### src/rtl/ram_bus_arbiter.sv
// Arbitrates the shared serial-RAM SPI bus between MCU and Coprocessor; optional holder timeout under ARB_TIMEOUT_EN.
// Latency: request to grant 3 clocks from IDLE; release to next grant 3 + GUARD_CYCLES clocks.
// Backpressure: a holder keeps the bus while its request or its chip select is active; others wait at their level request.
module ram_bus_arbiter #(
  parameter int unsigned GUARD_CYCLES   = 4,
  parameter int unsigned TIMEOUT_CYCLES = 1024
) (
  input  logic clk,
  input  logic nreset,
  input  logic mcu_req,
  input  logic cop_req,
  input  logic mcu_nss,
  input  logic cop_nss,
  output logic bus_mode,
  output logic mcu_grant,
  output logic cop_grant,
  output logic ram_gate,
  output logic preempt
);

  typedef enum logic [1:0] {S_IDLE, S_GNT_MCU, S_GNT_COP, S_GUARD} state_t;

  // Synchronizer stages, bit order {cop_nss, mcu_nss, cop_req, mcu_req}
  logic [3:0] meta_q;
  logic [3:0] sync_q;
  logic       mcu_req_s, cop_req_s, mcu_nss_s, cop_nss_s;

  state_t     state_q;
  logic       last_cop_q;   // last owner: 1 = COP, 0 = MCU
  logic [3:0] guard_cnt_q;
  logic       bus_mode_q, mcu_grant_q, cop_grant_q, ram_gate_q, preempt_q;

  logic       pick_mcu, pick_cop, guard_done, to_hit;

  // Two-flop synchronizers; chip selects rest high (deselected)
  always_ff @(posedge clk or negedge nreset) begin
    if (!nreset) begin
      meta_q <= 4'b1100;
      sync_q <= 4'b1100;
    end else begin
      meta_q <= {cop_nss, mcu_nss, cop_req, mcu_req};
      sync_q <= meta_q;
    end
  end

  assign mcu_req_s = sync_q[0];
  assign cop_req_s = sync_q[1];
  assign mcu_nss_s = sync_q[2];
  assign cop_nss_s = sync_q[3];

  // Grant choice shared by IDLE and guard expiry: a lone requester wins, a tie goes to the non-last owner
  always_comb begin
    pick_mcu   = mcu_req_s && (!cop_req_s || last_cop_q);
    pick_cop   = cop_req_s && !pick_mcu;
    guard_done = (guard_cnt_q == 4'(GUARD_CYCLES - 1));
  end

`ifdef ARB_TIMEOUT_EN
  logic [15:0] to_cnt_q;
  logic        to_run;

  // Timeout runs only while the holder is idle on the bus and the other master waits
  always_comb begin
    to_run = ((state_q == S_GNT_MCU) && mcu_nss_s && cop_req_s) ||
             ((state_q == S_GNT_COP) && cop_nss_s && mcu_req_s);
    to_hit = to_run && (to_cnt_q == 16'(TIMEOUT_CYCLES - 1));
  end

  // Saturating idle-holder counter, cleared whenever the run condition lapses
  always_ff @(posedge clk or negedge nreset) begin
    if (!nreset) begin
      to_cnt_q <= 16'd0;
    end else if (!to_run || to_hit) begin
      to_cnt_q <= 16'd0;
    end else if (to_cnt_q != 16'hFFFF) begin
      to_cnt_q <= to_cnt_q + 16'd1;
    end
  end
`else
  logic unused_timeout;
  assign to_hit         = 1'b0;
  assign unused_timeout = |TIMEOUT_CYCLES;
`endif

  // Ownership FSM with registered outputs; grants and bus_mode move on the same edge
  always_ff @(posedge clk or negedge nreset) begin
    if (!nreset) begin
      state_q     <= S_IDLE;
      last_cop_q  <= 1'b1;
      guard_cnt_q <= 4'd0;
      bus_mode_q  <= 1'b0;
      mcu_grant_q <= 1'b0;
      cop_grant_q <= 1'b0;
      ram_gate_q  <= 1'b0;
      preempt_q   <= 1'b0;
    end else begin
      preempt_q <= 1'b0;
      case (state_q)
        S_IDLE, S_GUARD: begin
          if (state_q == S_GUARD && !guard_done) begin
            guard_cnt_q <= guard_cnt_q + 4'd1;
          end else if (pick_mcu) begin
            state_q     <= S_GNT_MCU;
            bus_mode_q  <= 1'b0;
            mcu_grant_q <= 1'b1;
            ram_gate_q  <= 1'b1;
          end else if (pick_cop) begin
            state_q     <= S_GNT_COP;
            bus_mode_q  <= 1'b1;
            cop_grant_q <= 1'b1;
            ram_gate_q  <= 1'b1;
          end else begin
            state_q <= S_IDLE;
          end
        end
        S_GNT_MCU: begin
          // A normal release takes priority; the timeout fires even with the request still high
          if ((!mcu_req_s && mcu_nss_s) || to_hit) begin
            state_q     <= S_GUARD;
            guard_cnt_q <= 4'd0;
            last_cop_q  <= 1'b0;
            mcu_grant_q <= 1'b0;
            ram_gate_q  <= 1'b0;
            preempt_q   <= mcu_req_s || !mcu_nss_s;
          end
        end
        S_GNT_COP: begin
          if ((!cop_req_s && cop_nss_s) || to_hit) begin
            state_q     <= S_GUARD;
            guard_cnt_q <= 4'd0;
            last_cop_q  <= 1'b1;
            cop_grant_q <= 1'b0;
            ram_gate_q  <= 1'b0;
            preempt_q   <= cop_req_s || !cop_nss_s;
          end
        end
        default: state_q <= S_IDLE;
      endcase
    end
  end

  assign bus_mode  = bus_mode_q;
  assign mcu_grant = mcu_grant_q;
  assign cop_grant = cop_grant_q;
  assign ram_gate  = ram_gate_q;
  assign preempt   = preempt_q;

endmodule

### config.mk
export PLATFORM = asap7
export DESIGN_NAME = ram_bus_arbiter
export DESIGN_NICKNAME = d
export VERILOG_FILES = /design/src/rtl/ram_bus_arbiter.sv
export SDC_FILE = /design/constraint.sdc
export NUM_CORES = 1
export LEC_CHECK = 0
export BUFFER_PORTS_ARGS = -buffer_cell BUFx2_ASAP7_75t_R
export CORE_MARGIN = 1
export CORE_UTILIZATION = 50
export CORNER = TC
export CTS_BUF_LIST = BUFx2_ASAP7_75t_R BUFx4_ASAP7_75t_R BUFx8_ASAP7_75t_R
export CTS_CLUSTER_DIAMETER = 30
export DETAILED_ROUTE_END_ITERATION = 8
export PLACE_DENSITY = 0.75
export SYNTH_ARGS = -nofsm -noshare
export SYNTH_HDL_FRONTEND = slang
export SYNTH_SLANG_ARGS = --single-unit
### constraint.sdc
# times in ps, capacitances in fF
create_clock -name clk -period 200 [get_ports clk]
set_input_delay 0 -clock clk [delete_from_list [all_inputs] [get_ports clk]]
set_output_delay 0 -clock clk [all_outputs]
set_load 1 [all_outputs]
Word-level counts from Yosys, hierarchy flattened

Cells that the tools add are included.

Flip-flop bits (word level): 20
Input port bits: 6
Logic and storage cells: 79

Add/sub/neg operators: 1
Equality and inequality tests: 12
Muxes and demuxes: 28
Bitwise operators: 1
Reduce and logical (&&, ||, !) cells: 27

Operators by type and width:

| cell                                                            | count |
|---|---|
| 2-bit != test, second input constant                            | 7 |
| 1-bit two-way mux                                               | 13 |
| 4-bit two-way mux                                               | 3 |
| 4-bit case mux with 3 select lines                              | 1 |
| 3-bit AND reduction                                             | 4 |
| 2-bit two-way mux                                               | 5 |
| 1-bit case mux with 2 select lines                              | 4 |
| 4-bit AND reduction                                             | 2 |
| 2-bit nonzero test                                              | 4 |
| 1-bit logical NOT                                               | 6 |
| 2-bit case mux with 3 select lines                              | 1 |
| 1-bit logical AND                                               | 5 |
| 5-bit AND reduction                                             | 1 |
| 4-bit by 1-bit adder with 4-bit output, second input constant   | 1 |
| 2-bit == test, second input constant                            | 2 |
| 4-bit by 2-bit == test with 1-bit output, second input constant | 1 |
| 1-bit logical OR                                                | 3 |
| 3-bit != test, second input constant                            | 1 |
| 1-bit case mux with 3 select lines                              | 1 |
| 2-bit by 1-bit == test with 1-bit output, second input constant | 1 |
| 2-bit logical NOT                                               | 1 |
| 2-bit OR reduction                                              | 1 |
| 1-bit inverter                                                  | 1 |

Logic depth before layout (Yosys ltp)

Gate-level depths: netlist (run 1).

Word-level depth: 9
Gate-level depth with buffers: 6
Depth with buffers taken out: 4

Worst setup path after synthesis (run 1)

Ideal clock, no wire load.

Kind: reg2reg
Start: register state_q[0]
End: register ram_gate_q (netlist: ram_gate)
Arrival time: 205.9 ps
Data required time: 174.7 ps
Slack: -31.2 ps
Stages on the path, launching flop included: 6
Path buffers: 1
Cell sequence: DFFASRHQNx1 INVx1 OA211x2 BUFx4f OR4x1 AOI21x1

Cells in the longest elaborated chain, start to end: 4
Elaborated cells on any way between the ends: 12

Ends and longest elaborated chain:

| element                                                         | RTL line | text |
|---|---|---|
| start, declared                                                 | 28       | `state_t state_q;` |
| start signal, assigned                                          | 88       | `state_q <= S_IDLE;` |
| start signal, assigned                                          | 103      | `state_q <= S_GNT_MCU;` |
| start signal, assigned                                          | 108      | `state_q <= S_GNT_COP;` |
| 2-bit == test or 2-bit logical NOT (tied branches)              | 98, 100  |  |
| 2-bit OR reduction or 1-bit logical AND (tied branches)         | 98, 100  |  |
| 3-bit != test (no source line) or 2-bit != test (tied branches) | n/a      |  |
| 4-bit AND reduction (no source line)                            | n/a      |  |
| end signal, assigned                                            | 94       | `ram_gate_q <= 1'b0;` |
| end signal, assigned                                            | 106      | `ram_gate_q <= 1'b1;` |
| end signal, assigned                                            | 111      | `ram_gate_q <= 1'b1;` |
| end, declared                                                   | 31       | `logic bus_mode_q, mcu_grant_q, cop_grant_q, ram_gate_q, preempt_q;` |

Several ways; a longest one is shown, not always the timed one.
A chain may end at the register's enable or synchronous reset.

Final worst setup path (run 1)

Start: register state_q[0]
End: register guard_cnt_q[1]

Cells in the longest elaborated chain, start to end: 4
Elaborated cells on any way between the ends: 11

Ends and longest elaborated chain:

| element                                                 | RTL line | text |
|---|---|---|
| 2-bit == test or 2-bit logical NOT (tied branches)      | 98, 100  |  |
| 2-bit OR reduction or 1-bit logical AND (tied branches) | 98, 100  |  |
| 2-bit != test (no source line)                          | n/a      |  |
| 3-bit AND reduction (no source line)                    | n/a      |  |
| end signal, assigned                                    | 101      | `guard_cnt_q <= guard_cnt_q + 4'd1;` |
| end, declared                                           | 30       | `logic [3:0] guard_cnt_q;` |

Several ways; a longest one is shown, not always the timed one.

==> results of run 1 <==
[how the worst max path moves through the flow]
stage | startpoint | to | slack [ps] | depth (start not counted)
floorplan | state_q[0]$_DFFE_PN0P_ | ram_gate$_DFFE_PN0P_ | -29 | 5
global placement | state_q[1]$_DFFE_PN0P_ | ram_gate$_DFFE_PN0P_ | -22 | 3
detailed placement | state_q[1]$_DFFE_PN0P_ | ram_gate$_DFFE_PN0P_ | -27 | 3
CTS | state_q[0]$_DFFE_PN0P_ | guard_cnt_q[2]$_DFFE_PN0P_ | -21 | 6
global route | state_q[0]$_DFFE_PN0P_ | guard_cnt_q[2]$_DFFE_PN0P_ | -26 | 6
finish | state_q[0]$_DFFE_PN0P_ | guard_cnt_q[1]$_DFFE_PN0P_ | -22 | 4
[worst max-delay path, delay by kind of cell (launching register included)]
family	cells	cell delay [ps]
DFF	1	77
xor gates and xnor gates	1	46
AOI/OAI and AO/OA	1	41
buffers and inverters	1	29
and+or+nand+nor	1	28
[flip-flops by register name (all words and copies together), names as in the netlist]
signal	flops
state_q	2
last_cop_q	1
guard_cnt_q	4
bus_mode	1
ram_gate	1
cop_grant	1
mcu_grant	1
meta_q	4
sync_q	4
[Yosys cell counts]
master       instances  area, µm²
AO32x1               3     0.3499
INVx1               17     0.7436
OR5x1                1     0.1166
BUFx6f               2     0.2916
NOR2x1               2     0.1750
AOI211x1             1     0.1750
AO21x1               4     0.3499
XNOR2x2              1     0.1604
DFFASRHQNx1         19      7.203
OA21x2               6     0.6124
AND2x2               3     0.2624
INVx2                1    0.05832
OR3x1                4     0.3499
TIELOx1              1    0.04374
OR2x2                2     0.1750
OAI21x1              4     0.4666
BUFx4f               1     0.1166
TIEHIx1              1    0.04374
OA211x2              4     0.4666
NOR3x1               1     0.1604
NAND2x1              1    0.08748
OR4x1                3     0.3062
AOI21x1              3     0.3499
AND3x1               1    0.08748
AND4x1               1     0.1021
BUFx2                1    0.07290
[layer usage]
layer  vias up  global-route usage [%]  part of all wire, %
M4           7                   2.151                   11
M2         540                   12.14                   34
M1         393                       -                    -
M6           0                       0                    0
M3          59                   13.14                   51
M7           -                       0                    0
M5           0                   2.113                  2.6
[cells by family (layout without fill, tap and decap cells)]
family | after synthesis | after routing | synth area share [%]
compound gates | 25 | 25 | 20.79
xor+xnor | 1 | 1 | 1.204
buf+inv | 22 | 65 | 9.628
flops | 19 | 19 | 54.05
other cells | 2 | 20 | 0.6565
simple gates | 19 | 19 | 13.68
[final cells by class]
type,instances,area (µm²),share of cell area (%)
Sequential cell,19,7.203,38.62
Timing Repair Buffer,43,3.470,18.61
Tie cell,20,0.8748,4.691
Multi-Input combinational cell,45,4.943,26.51
Inverter,18,0.8165,4.378
Clock buffer,4,0.2916,1.564
Tap cell,36,1.050,5.629
[through the flow]
| stage | TNS (ps) | total power, mW | instances | util, % | instance area, µm² |
|---|---|---|---|---|---|
| floorplan | -112.7 | 0.3620 | 106 | - | 14.29 |
| CTS | -157.3 | 0.4974 | 181 | 73.63 | 18.36 |
| global placement | -135.7 | 0.4216 | 160 | 66.90 | 16.68 |
| global route | -214.4 | 0.5172 | 185 | 74.80 | 18.65 |
| finish | -170.9 | 0.4980 | 185 | 74.80 | 18.65 |
| detailed placement | -170.2 | 0.4252 | 160 | 66.90 | 16.68 |
[power groups by stage]
stage | sequential (mW) | clock [mW] | combinational [mW]
finish | 0.155 | 0.0528 | 0.290
global route | 0.157 | 0.0576 | 0.303
CTS | 0.155 | 0.0541 | 0.288
detailed placement | 0.165 | 0 | 0.260
global placement | 0.163 | 0 | 0.258
floorplan | 0.160 | 0 | 0.202
[repair_timing]
action / 4_1_cts / 5_1_grt
cloned: 0 / 0
hold buffers: 15 / 4
endpoints found under the hold margin: 23 / 4
resized for setup: 1 / 0
endpoints found under the setup margin: 10 / 10
setup buffers: 2 / 0
pin swaps: 3 / 2
==> impl_metrics.csv, run 1 <==
group,metric,value,unit
synth,ys_types,26,
floorplan,core_region_area,24.93,µm²
routing,vias,999,
setup_path,start_kind,"register",
setup_path,rrSetupSlack,-22,ps
power_and_ir_drop,pwr-share-comb,58.2,%
power_and_ir_drop,vdd_drop_max,15.92,mV
layout,nNetsFinal,156,
routing,wl_m2,80,µm
synth,seq_area_frac_synth,54.05,%
global_route,grt_max_degree,20,
setup_path,ff2ff_path_depth,4,
routing,antenna_left,0,
timing,min_period,221.9,ps
floorplan,num_rows,18,
routing,avgRoutedWirePerCell,1.254,µm
global_route,grt_pass1_wl,389,µm
place,dp_hpwl,170.2,µm
timing,slew_violations,0,
floorplan,die_h,7.162,µm
setup_path,cp-end-kind,"register",
power_and_ir_drop,power_density,26700,nW/µm²
layout,layout-drive-gt1-share,44.30,%
power_and_ir_drop,p_leak,12.61,nW
cts,clkSinkCount,19,
setup_path,cpPeakStageDelay,77,ps
floorplan,initial_core_util,53.45,%
layout,mostFrequentLayoutCells,"32 x BUFx2, 19 x DFFASRHQNx1, 19 x TIEHIx1",
routing,vias_per_cell,5.400,
timing,finalSetupViolCount,10,
setup_path,cp_cell_sequence,"BUFx3 -> XNOR2x2 -> OA211x2 -> OR3x1",
setup_path,r2r_end,"guard_cnt_q[1]$_DFFE_PN0P_",
setup_path,critPathArrivalTime,266,ps
power_and_ir_drop,switching_share,37.61,%
timing,rsz0062_at_grt,"yes",
place,io_buffers,9,
setup_path,crit_required,244,ps
synth,synth_area,13.33,µm²
synth,syn_avg_cell_area,0.1514,µm²
outcome,violations,"negative setup slack",
layout,final_common_cell,"BUFx2",
layout,fill_cells,124,
global_route,grt_pass1_vias,975,
cts,root_buffer,"BUFx2",
routing,wl,232,µm
timing,whs,6.517,ps
layout,area_growth,39.94,%
timing,hold_viol,0,
timing,setup_ws,-21.90,ps
timing,worst-slew-pin-transition,88.53,ps
power_and_ir_drop,intPower,0.3107,mW
routing,drt-initial-drc-count,57,
timing,fin_crit_sh,110.9,%
timing,fmax,4.507,GHz
synth,ys_seq_elements,19,
power_and_ir_drop,netSwitchingPower,0.1873,mW
setup_path,path_class,"register to register",
global_route,grt_overflow,0,
routing,drt-pass1-iter-count,2,
timing,finClkSkew,3.693,ps
cts,clk_latency,45,ps
synth,netlist_instances,88,
cts,cts_buffer_depth,2,
floorplan,io_pins,11,
place,pre_cts_slack,-26.77,ps
global_route,grt_usage,6.064,%
outcome,run_status,"complete, but fails checks",
routing,m4RoutedLength,26,µm
job,max_cap_violations,0,
routing,drc,0,
floorplan,dieWidth,7.162,µm
setup_path,r2r-start,"state_q[0]$_DFFE_PN0P_",
routing,dr_wl_m3,119,µm
cts,htreeDepth,1,
cts,clkSlewWorstSetupHoldPaths,31,ps
synth,synth_warnings,1,
timing,slew_headroom,72.33,%
setup_path,worstPathMaxFanout,6,
power_and_ir_drop,seqPwrFrac,31.2,%
place,gp_congestion,0.4857,
worst_hold_path,worstHoldPathType,"input port to async pin",
floorplan,die-area,51.29,µm²
cts,numCtsBuffers,3,
power_and_ir_drop,p_clk_share,10.6,%
cts,cts_tree,"built",
layout,diodes,0,
setup_path,slowest_stage,"DFFASRHQNx1",
Power figures use the tool's default switching activity.
==> inputs of run 2 (changes only) <==
--- a/config.mk
+++ b/config.mk
@@ -5,6 +5,7 @@
 export SDC_FILE = /design/constraint.sdc
 export NUM_CORES = 1
 export LEC_CHECK = 0
+export ABC_AREA = 1
 export BUFFER_PORTS_ARGS = -buffer_cell BUFx2_ASAP7_75t_R
 export CORE_MARGIN = 1
 export CORE_UTILIZATION = 50
@@ -12,7 +13,7 @@
 export CTS_BUF_LIST = BUFx2_ASAP7_75t_R BUFx4_ASAP7_75t_R BUFx8_ASAP7_75t_R
 export CTS_CLUSTER_DIAMETER = 30
 export DETAILED_ROUTE_END_ITERATION = 8
-export PLACE_DENSITY = 0.75
+export PLACE_DENSITY = 0.74
 export SYNTH_ARGS = -nofsm -noshare
 export SYNTH_HDL_FRONTEND = slang
 export SYNTH_SLANG_ARGS = --single-unit
==> impl_metrics.csv, run 2 <==
group,metric,value,unit
setup_path,r2r-start,"state_q[1]$_DFFE_PN0P_",
routing,avgRoutedWirePerCell,1.197,µm
power_and_ir_drop,seqPwrFrac,22.8,%
routing,drt-initial-drc-count,7,
cts,cts_tree,"built",
timing,fmax,4.379,GHz
place,dp.cells,190,
global_route,grt_pass1_wl,463,µm
place,gp_congestion,0.4686,
setup_path,cp-startpoint,"state_q[1]$_DFFE_PN0P_",
routing,drc,0,
synth,ys_types,23,
layout,multi_input_area,7.115,µm²
synth,seq_area_frac_synth,47.36,%
synth,syn_avg_cell_area,0.1448,µm²
routing,drt-pass1-iter-count,2,
floorplan,core_region_area,29.45,µm²
floorplan,die_h,7.514,µm
power_and_ir_drop,intPower,0.4321,mW
worst_hold_path,worstHoldPathType,"input port to async pin",
routing,antenna_left,0,
setup_path,start_kind,"register",
floorplan,num_rows,20,
place,dp_hpwl,181.8,µm
setup_path,cp-end-kind,"register",
timing,fin_crit_sh,114.2,%
cts,root_buffer,"BUFx2",
cts,clkSlewWorstSetupHoldPaths,37,ps
routing,vias,1102,
setup_path,crit_required,230,ps
routing,wl,267,µm
outcome,violations,"negative setup slack",
timing,worst-slew-pin-transition,89.41,ps
setup_path,cp-endpoint,"guard_cnt_q[0]$_DFFE_PN0P_",
timing,finClkSkew,4.567,ps
power_and_ir_drop,switching_share,45.21,%
power_and_ir_drop,vdd_drop_max,27.16,mV
layout,diodes,0,
synth,synth_area,15.21,µm²
setup_path,path_class,"register to register",
setup_path,r2r_end,"guard_cnt_q[0]$_DFFE_PN0P_",
timing,fin_tns_setup,-236.9,ps
setup_path,worstPathMaxFanout,4,
setup_path,critPathArrivalTime,258,ps
layout,fill_cells,147,
place,io_buffers,9,
global_route,grt_max_degree,20,
timing,finalSetupViolCount,11,
power_and_ir_drop,p_leak,15.41,nW
global_route,grt_usage,6.468,%
synth,ys_top_cells_by_count,"20 x INVx1, 19 x DFFASRHQNx1, 11 x AOI21x1",
global_route,grt_overflow,0,
layout,layout-drive-gt1-share,45.36,%
power_and_ir_drop,netSwitchingPower,0.3566,mW
floorplan,die-area,56.46,µm²
synth,ys_seq_elements,19,
floorplan,initial_core_util,51.63,%
timing,hold_viol,0,
floorplan,io_pins,11,
timing,min_period,228.3,ps
cts,htreeDepth,1,
synth,synth_flop_cell,"DFFASRHQNx1",
setup_path,ff2ff_path_depth,5,
layout,nNetsFinal,190,
power_and_ir_drop,p_clk_share,7.2,%
layout,area_growth,47.75,%
layout,mostFrequentLayoutCells,"31 x BUFx2, 27 x BUFx3, 19 x INVx1, 19 x DFFASRHQNx1, 19 x TIEHIx1",
outcome,run_status,"complete, but fails checks",
floorplan,dieWidth,7.514,µm
synth,synth_warnings,1,
layout,final_cells,223,
routing,vias_per_cell,4.942,
synth,async_reset_ff_share,100.0,%
synth,synth_most_common_cell,"INVx1",
synth,synth_top_area_share,47.36,%
synth,netlist_instances,105,
synth,ys_top_cells_by_area,"DFFASRHQNx1 47%, AOI21x1 8.4%, INVx1 5.8%",
layout,final_common_cell,"BUFx2",
power_and_ir_drop,power_density,35100,nW/µm²
setup_path,rrSetupSlack,-28,ps
synth,synth_area_leader_cell,"DFFASRHQNx1",
timing,slew_headroom,72.06,%
cts,clk_latency,48,ps
cts,cts_buffer_depth,2,
timing,setup_ws,-28.35,ps
cts,numCtsBuffers,3,
cts,clkSinkCount,19,
timing,rsz0062_at_grt,"yes",
global_route,grt_pass1_vias,1105,
layout,seq_area,7.203,µm²
power_and_ir_drop,pwr-share-comb,70.1,%
timing,slew_violations,0,
layout,largestRegisters,"guard_cnt_q x4, meta_q x4, sync_q x4",
job,max_cap_violations,0,
==> run 2: changes by cell type in the layout (fill, tap and decap cells not counted), moves of 4 or more <==
| cell | delta |
|---|---|
| AOI21x1 | +8 |
| OR3x1 | -4 |
| BUFx3 | +14 |
| NAND2x1 | +6 |
| NOR2x2 | +7 |
| OA21x2 | -5 |
| NOR2x1 | +7 |
| OA211x2 | -4 |
==> run 2: cell families after synthesis <==
logic type	Yosys count	share of synthesized area [%]
XOR/XNOR	2	2.109
AO/OA/AOI/OAI	23	17.07
flip-flops	19	47.36
buffers and inverters	24	7.670
other	2	0.5753
AND/OR/NAND/NOR	35	25.22
==> run 2: final cells by class <==
| cell class | count | area share (%) |
|---|---|---|
| Sequential cell | 19 | 32.06 |
| Multi-Input combinational cell | 60 | 31.67 |
| Timing Repair Buffer | 57 | 20.90 |
| Tap cell | 40 | 5.191 |
| Inverter | 23 | 4.932 |
| Tie cell | 20 | 3.894 |
| Clock buffer | 3 | 0.9734 |
| Clock inverter | 1 | 0.3894 |
==> run 2: how the worst min path moves through the flow <==
stage | cells past startpoint | endpoint | start
after floorplan | 0 | last_cop_q$_DFFE_PN1P_ | nreset
after global placement | 1 | meta_q[3]$_DFF_PN1_ | cop_nss
after detailed placement | 1 | meta_q[1]$_DFF_PN0_ | cop_req
after CTS | 4 | sync_q[1]$_DFF_PN0_ | nreset
after global routing | 4 | sync_q[0]$_DFF_PN0_ | nreset
final | 4 | meta_q[1]$_DFF_PN0_ | nreset
==> run 2: repair_timing <==
item	4_1_cts	5_1_grt
cloned	0	0
setup buffers	9	1
resized for setup	3	0
setup endpoints to repair	11	11
hold endpoints to repair	23	0
hold buffers	19	0
pin swaps	12	4
==> run 2: metrics by stage <==
step | setup WS [ps] | area (µm²) | power [mW] | utilization [%] | hold slack [ps]
floorplan | -31.22 | 16.13 | 0.5357 | - | -26.67
global route | -35.27 | 22.47 | 0.8204 | 76.29 | 4.535
finish | -28.35 | 22.47 | 0.7886 | 76.29 | 3.607
global placement | -31.57 | 19.54 | 0.6519 | 66.34 | 5.434
detailed placement | -33.41 | 19.54 | 0.6544 | 66.34 | 5.470
CTS | -28.33 | 22.38 | 0.7873 | 75.99 | 1.976
==> run 2: layer usage <==
layer | wire length (µm) | global-route usage [%] | vias to the layer above
M2 | 87 | 11.82 | 605
M7 | 0 | 0 | -
M4 | 16 | 1.797 | 10
M6 | 0 | 0 | 0
M5 | 8 | 2.349 | 0
M3 | 154 | 15.19 | 34
M1 | - | - | 453
==> run 2: power groups by stage <==
stage          clock (mW)  sequential [mW]  combinational, mW
2_1_floorplan           0            0.192              0.344
3_3_place_gp            0            0.186              0.466
3_5_place_dp            0            0.186              0.468
4_1_cts            0.0577            0.180              0.550
5_1_grt            0.0608            0.182              0.578
6_report           0.0565            0.180              0.553
==> run 2: worst max-delay path, stage by stage (launching register included) <==
cell         delay, ps
DFFASRHQNx1         83
XOR2x2              45
AOI21x1             26
BUFx3               28
NOR3x1              14
NOR2x1              14
==> inputs of run 3 (changes only) <==
--- a/config.mk
+++ b/config.mk
@@ -13,7 +13,7 @@
 export CTS_BUF_LIST = BUFx2_ASAP7_75t_R BUFx4_ASAP7_75t_R BUFx8_ASAP7_75t_R
 export CTS_CLUSTER_DIAMETER = 30
 export DETAILED_ROUTE_END_ITERATION = 8
-export PLACE_DENSITY = 0.74
+export PLACE_DENSITY = 0.72
 export SYNTH_ARGS = -nofsm -noshare
 export SYNTH_HDL_FRONTEND = slang
 export SYNTH_SLANG_ARGS = --single-unit
==> constraint.sdc (replaced) <==
# times in ps, capacitances in fF
create_clock -name clk -period 279 [get_ports clk]
set_input_delay 0 -clock clk [delete_from_list [all_inputs] [get_ports clk]]
set_output_delay 0 -clock clk [all_outputs]
set_load 1 [all_outputs]
==> impl_metrics.csv, run 3 (synthesized netlist as in run 2, its figures left out) <==
group,metric,value,unit
setup_path,crit_required,309,ps
cts,root_buffer,"BUFx2",
cts,cts_tree,"built",
routing,wl,233,µm
layout,largestRegisters,"guard_cnt_q x4, meta_q x4, sync_q x4",
timing,rsz0062_at_grt,"no",
floorplan,num_rows,20,
setup_path,start_kind,"register",
routing,antenna_left,0,
floorplan,die-area,56.46,µm²
timing,fin_tns_setup,0,ps
layout,layout-drive-gt1-share,31.82,%
global_route,grt_pass1_vias,951,
global_route,grt_pass1_wl,410,µm
routing,vias,958,
place,dpl-instance-area,17.74,µm²
timing,fmax,3.918,GHz
global_route,grt_max_degree,20,
power_and_ir_drop,p_leak,11.30,nW
timing,slew_violations,0,
outcome,run_status,"finished clean",
setup_path,path_class,"register to register",
timing,hold_viol,0,
layout,area_growth,27.80,%
worst_hold_path,worstHoldPathType,"input port to async pin",
setup_path,cp-end-kind,"register",
timing,slew_headroom,71.59,%
global_route,grt_usage,5.600,%
layout,nNetsFinal,161,
setup_path,rrSetupSlack,24,ps
layout,diodes,0,
setup_path,ff2ff_path_depth,4,
routing,drc,0,
routing,drt-initial-drc-count,13,
layout,final_common_cell,"BUFx2",
setup_path,r2r_end,"guard_cnt_q[1]$_DFFE_PN0P_",
place,gp_congestion,0.4757,
setup_path,worstPathMaxFanout,6,
cts,post-cts-setup-buffer-count,0,
cts,numCtsBuffers,3,
place,io_buffers,9,
setup_path,r2r-start,"state_q[1]$_DFFE_PN0P_",
timing,finalSetupViolCount,0,
floorplan,core_region_area,29.45,µm²
cts,htreeDepth,1,
timing,fin_crit_sh,91.48,%
layout,design_area,19.44,µm²
layout,finish.utilization,65.99,%
power_and_ir_drop,vdd_drop_max,13.20,mV
timing,finClkSkew,5.246,ps
job,max_cap_violations,0,
routing,vias_per_cell,4.938,
cts,clk_latency,48,ps
cts,clkSlewWorstSetupHoldPaths,38,ps
floorplan,die_h,7.514,µm
floorplan,io_pins,11,
power_and_ir_drop,power,0.4521,mW
setup_path,critPathArrivalTime,285,ps
routing,avgRoutedWirePerCell,1.201,µm
timing,whs,1.407,ps
timing,worst-slew-pin-transition,90.92,ps
routing,drt-pass1-iter-count,3,
global_route,grt_overflow,0,
floorplan,dieWidth,7.514,µm
timing,min_period,255.2,ps
cts,clkSinkCount,19,
place,dp_hpwl,171.8,µm
power_and_ir_drop,power_density,23260,nW/µm²
cts,cts_buffer_depth,2,
layout,mostFrequentLayoutCells,"31 x BUFx2, 20 x INVx1, 19 x DFFASRHQNx1, 19 x TIEHIx1, 11 x AOI21x1",
floorplan,initial_core_util,51.63,%
## run 3: critical path: stages (launching register included)
cell	delay [ps]
DFFASRHQNx1	90
XOR2x2	57
AOI21x1	45
NOR3x1	30
NOR2x2	12
## run 3: cell type report
class	count	area, µm²
Fill cell	166	10.02
Sequential cell	19	7.203
Multi-Input combinational cell	60	6.751
Timing Repair Buffer	28	2.041
Tap cell	40	1.166
Inverter	23	1.094
Tie cell	20	0.8748
Clock buffer	3	0.2187
Clock inverter	1	0.08748
## run 3: where the power goes
group / leakage [nW] / internal, mW / total [mW] / switching (mW)
Clock: 0.307 / 0.0129 / 0.0403 / 0.0274
Combinational: 7.56 / 0.103 / 0.274 / 0.171
Sequential: 3.43 / 0.110 / 0.138 / 0.0280
## run 3: how the worst max path moves through the flow
| stage | from | end | slack [ps] | cells after the start |
|---|---|---|---|---|
| floorplan | state_q[1]$_DFFE_PN0P_ | guard_cnt_q[1]$_DFFE_PN0P_ | 48 | 4 |
| finish | state_q[1]$_DFFE_PN0P_ | guard_cnt_q[1]$_DFFE_PN0P_ | 24 | 4 |
| global route | state_q[1]$_DFFE_PN0P_ | guard_cnt_q[2]$_DFFE_PN0P_ | 16 | 4 |
| detailed placement | state_q[1]$_DFFE_PN0P_ | guard_cnt_q[1]$_DFFE_PN0P_ | 30 | 4 |
| global placement | state_q[1]$_DFFE_PN0P_ | guard_cnt_q[1]$_DFFE_PN0P_ | 32 | 4 |
| CTS | state_q[1]$_DFFE_PN0P_ | guard_cnt_q[1]$_DFFE_PN0P_ | 24 | 4 |
## run 3: metrics by stage
| stage | cells | setup WS, ps |
|---|---|---|
| finish | 194 | 23.76 |
| floorplan | 123 | 47.78 |
| global route | 194 | 16.03 |
| global placement | 171 | 31.90 |
| detailed placement | 171 | 30.18 |
| CTS | 194 | 24.33 |
## run 3: repair_timing
item                                   CTS  global route
resized for setup                        0             0
hold buffers                            19             0
endpoints found under the hold margin   23             0
## run 3: per-layer routing
layer	wire length [µm]	vias up	part of all wire (%)	track usage [%]
M7	0	-	0	0
M6	0	0	0	0
M5	7	0	3.0	2.276
M4	16	9	6.9	1.797
M3	123	30	53	12.08
M2	86	523	37	11.13
M1	-	396	-	-
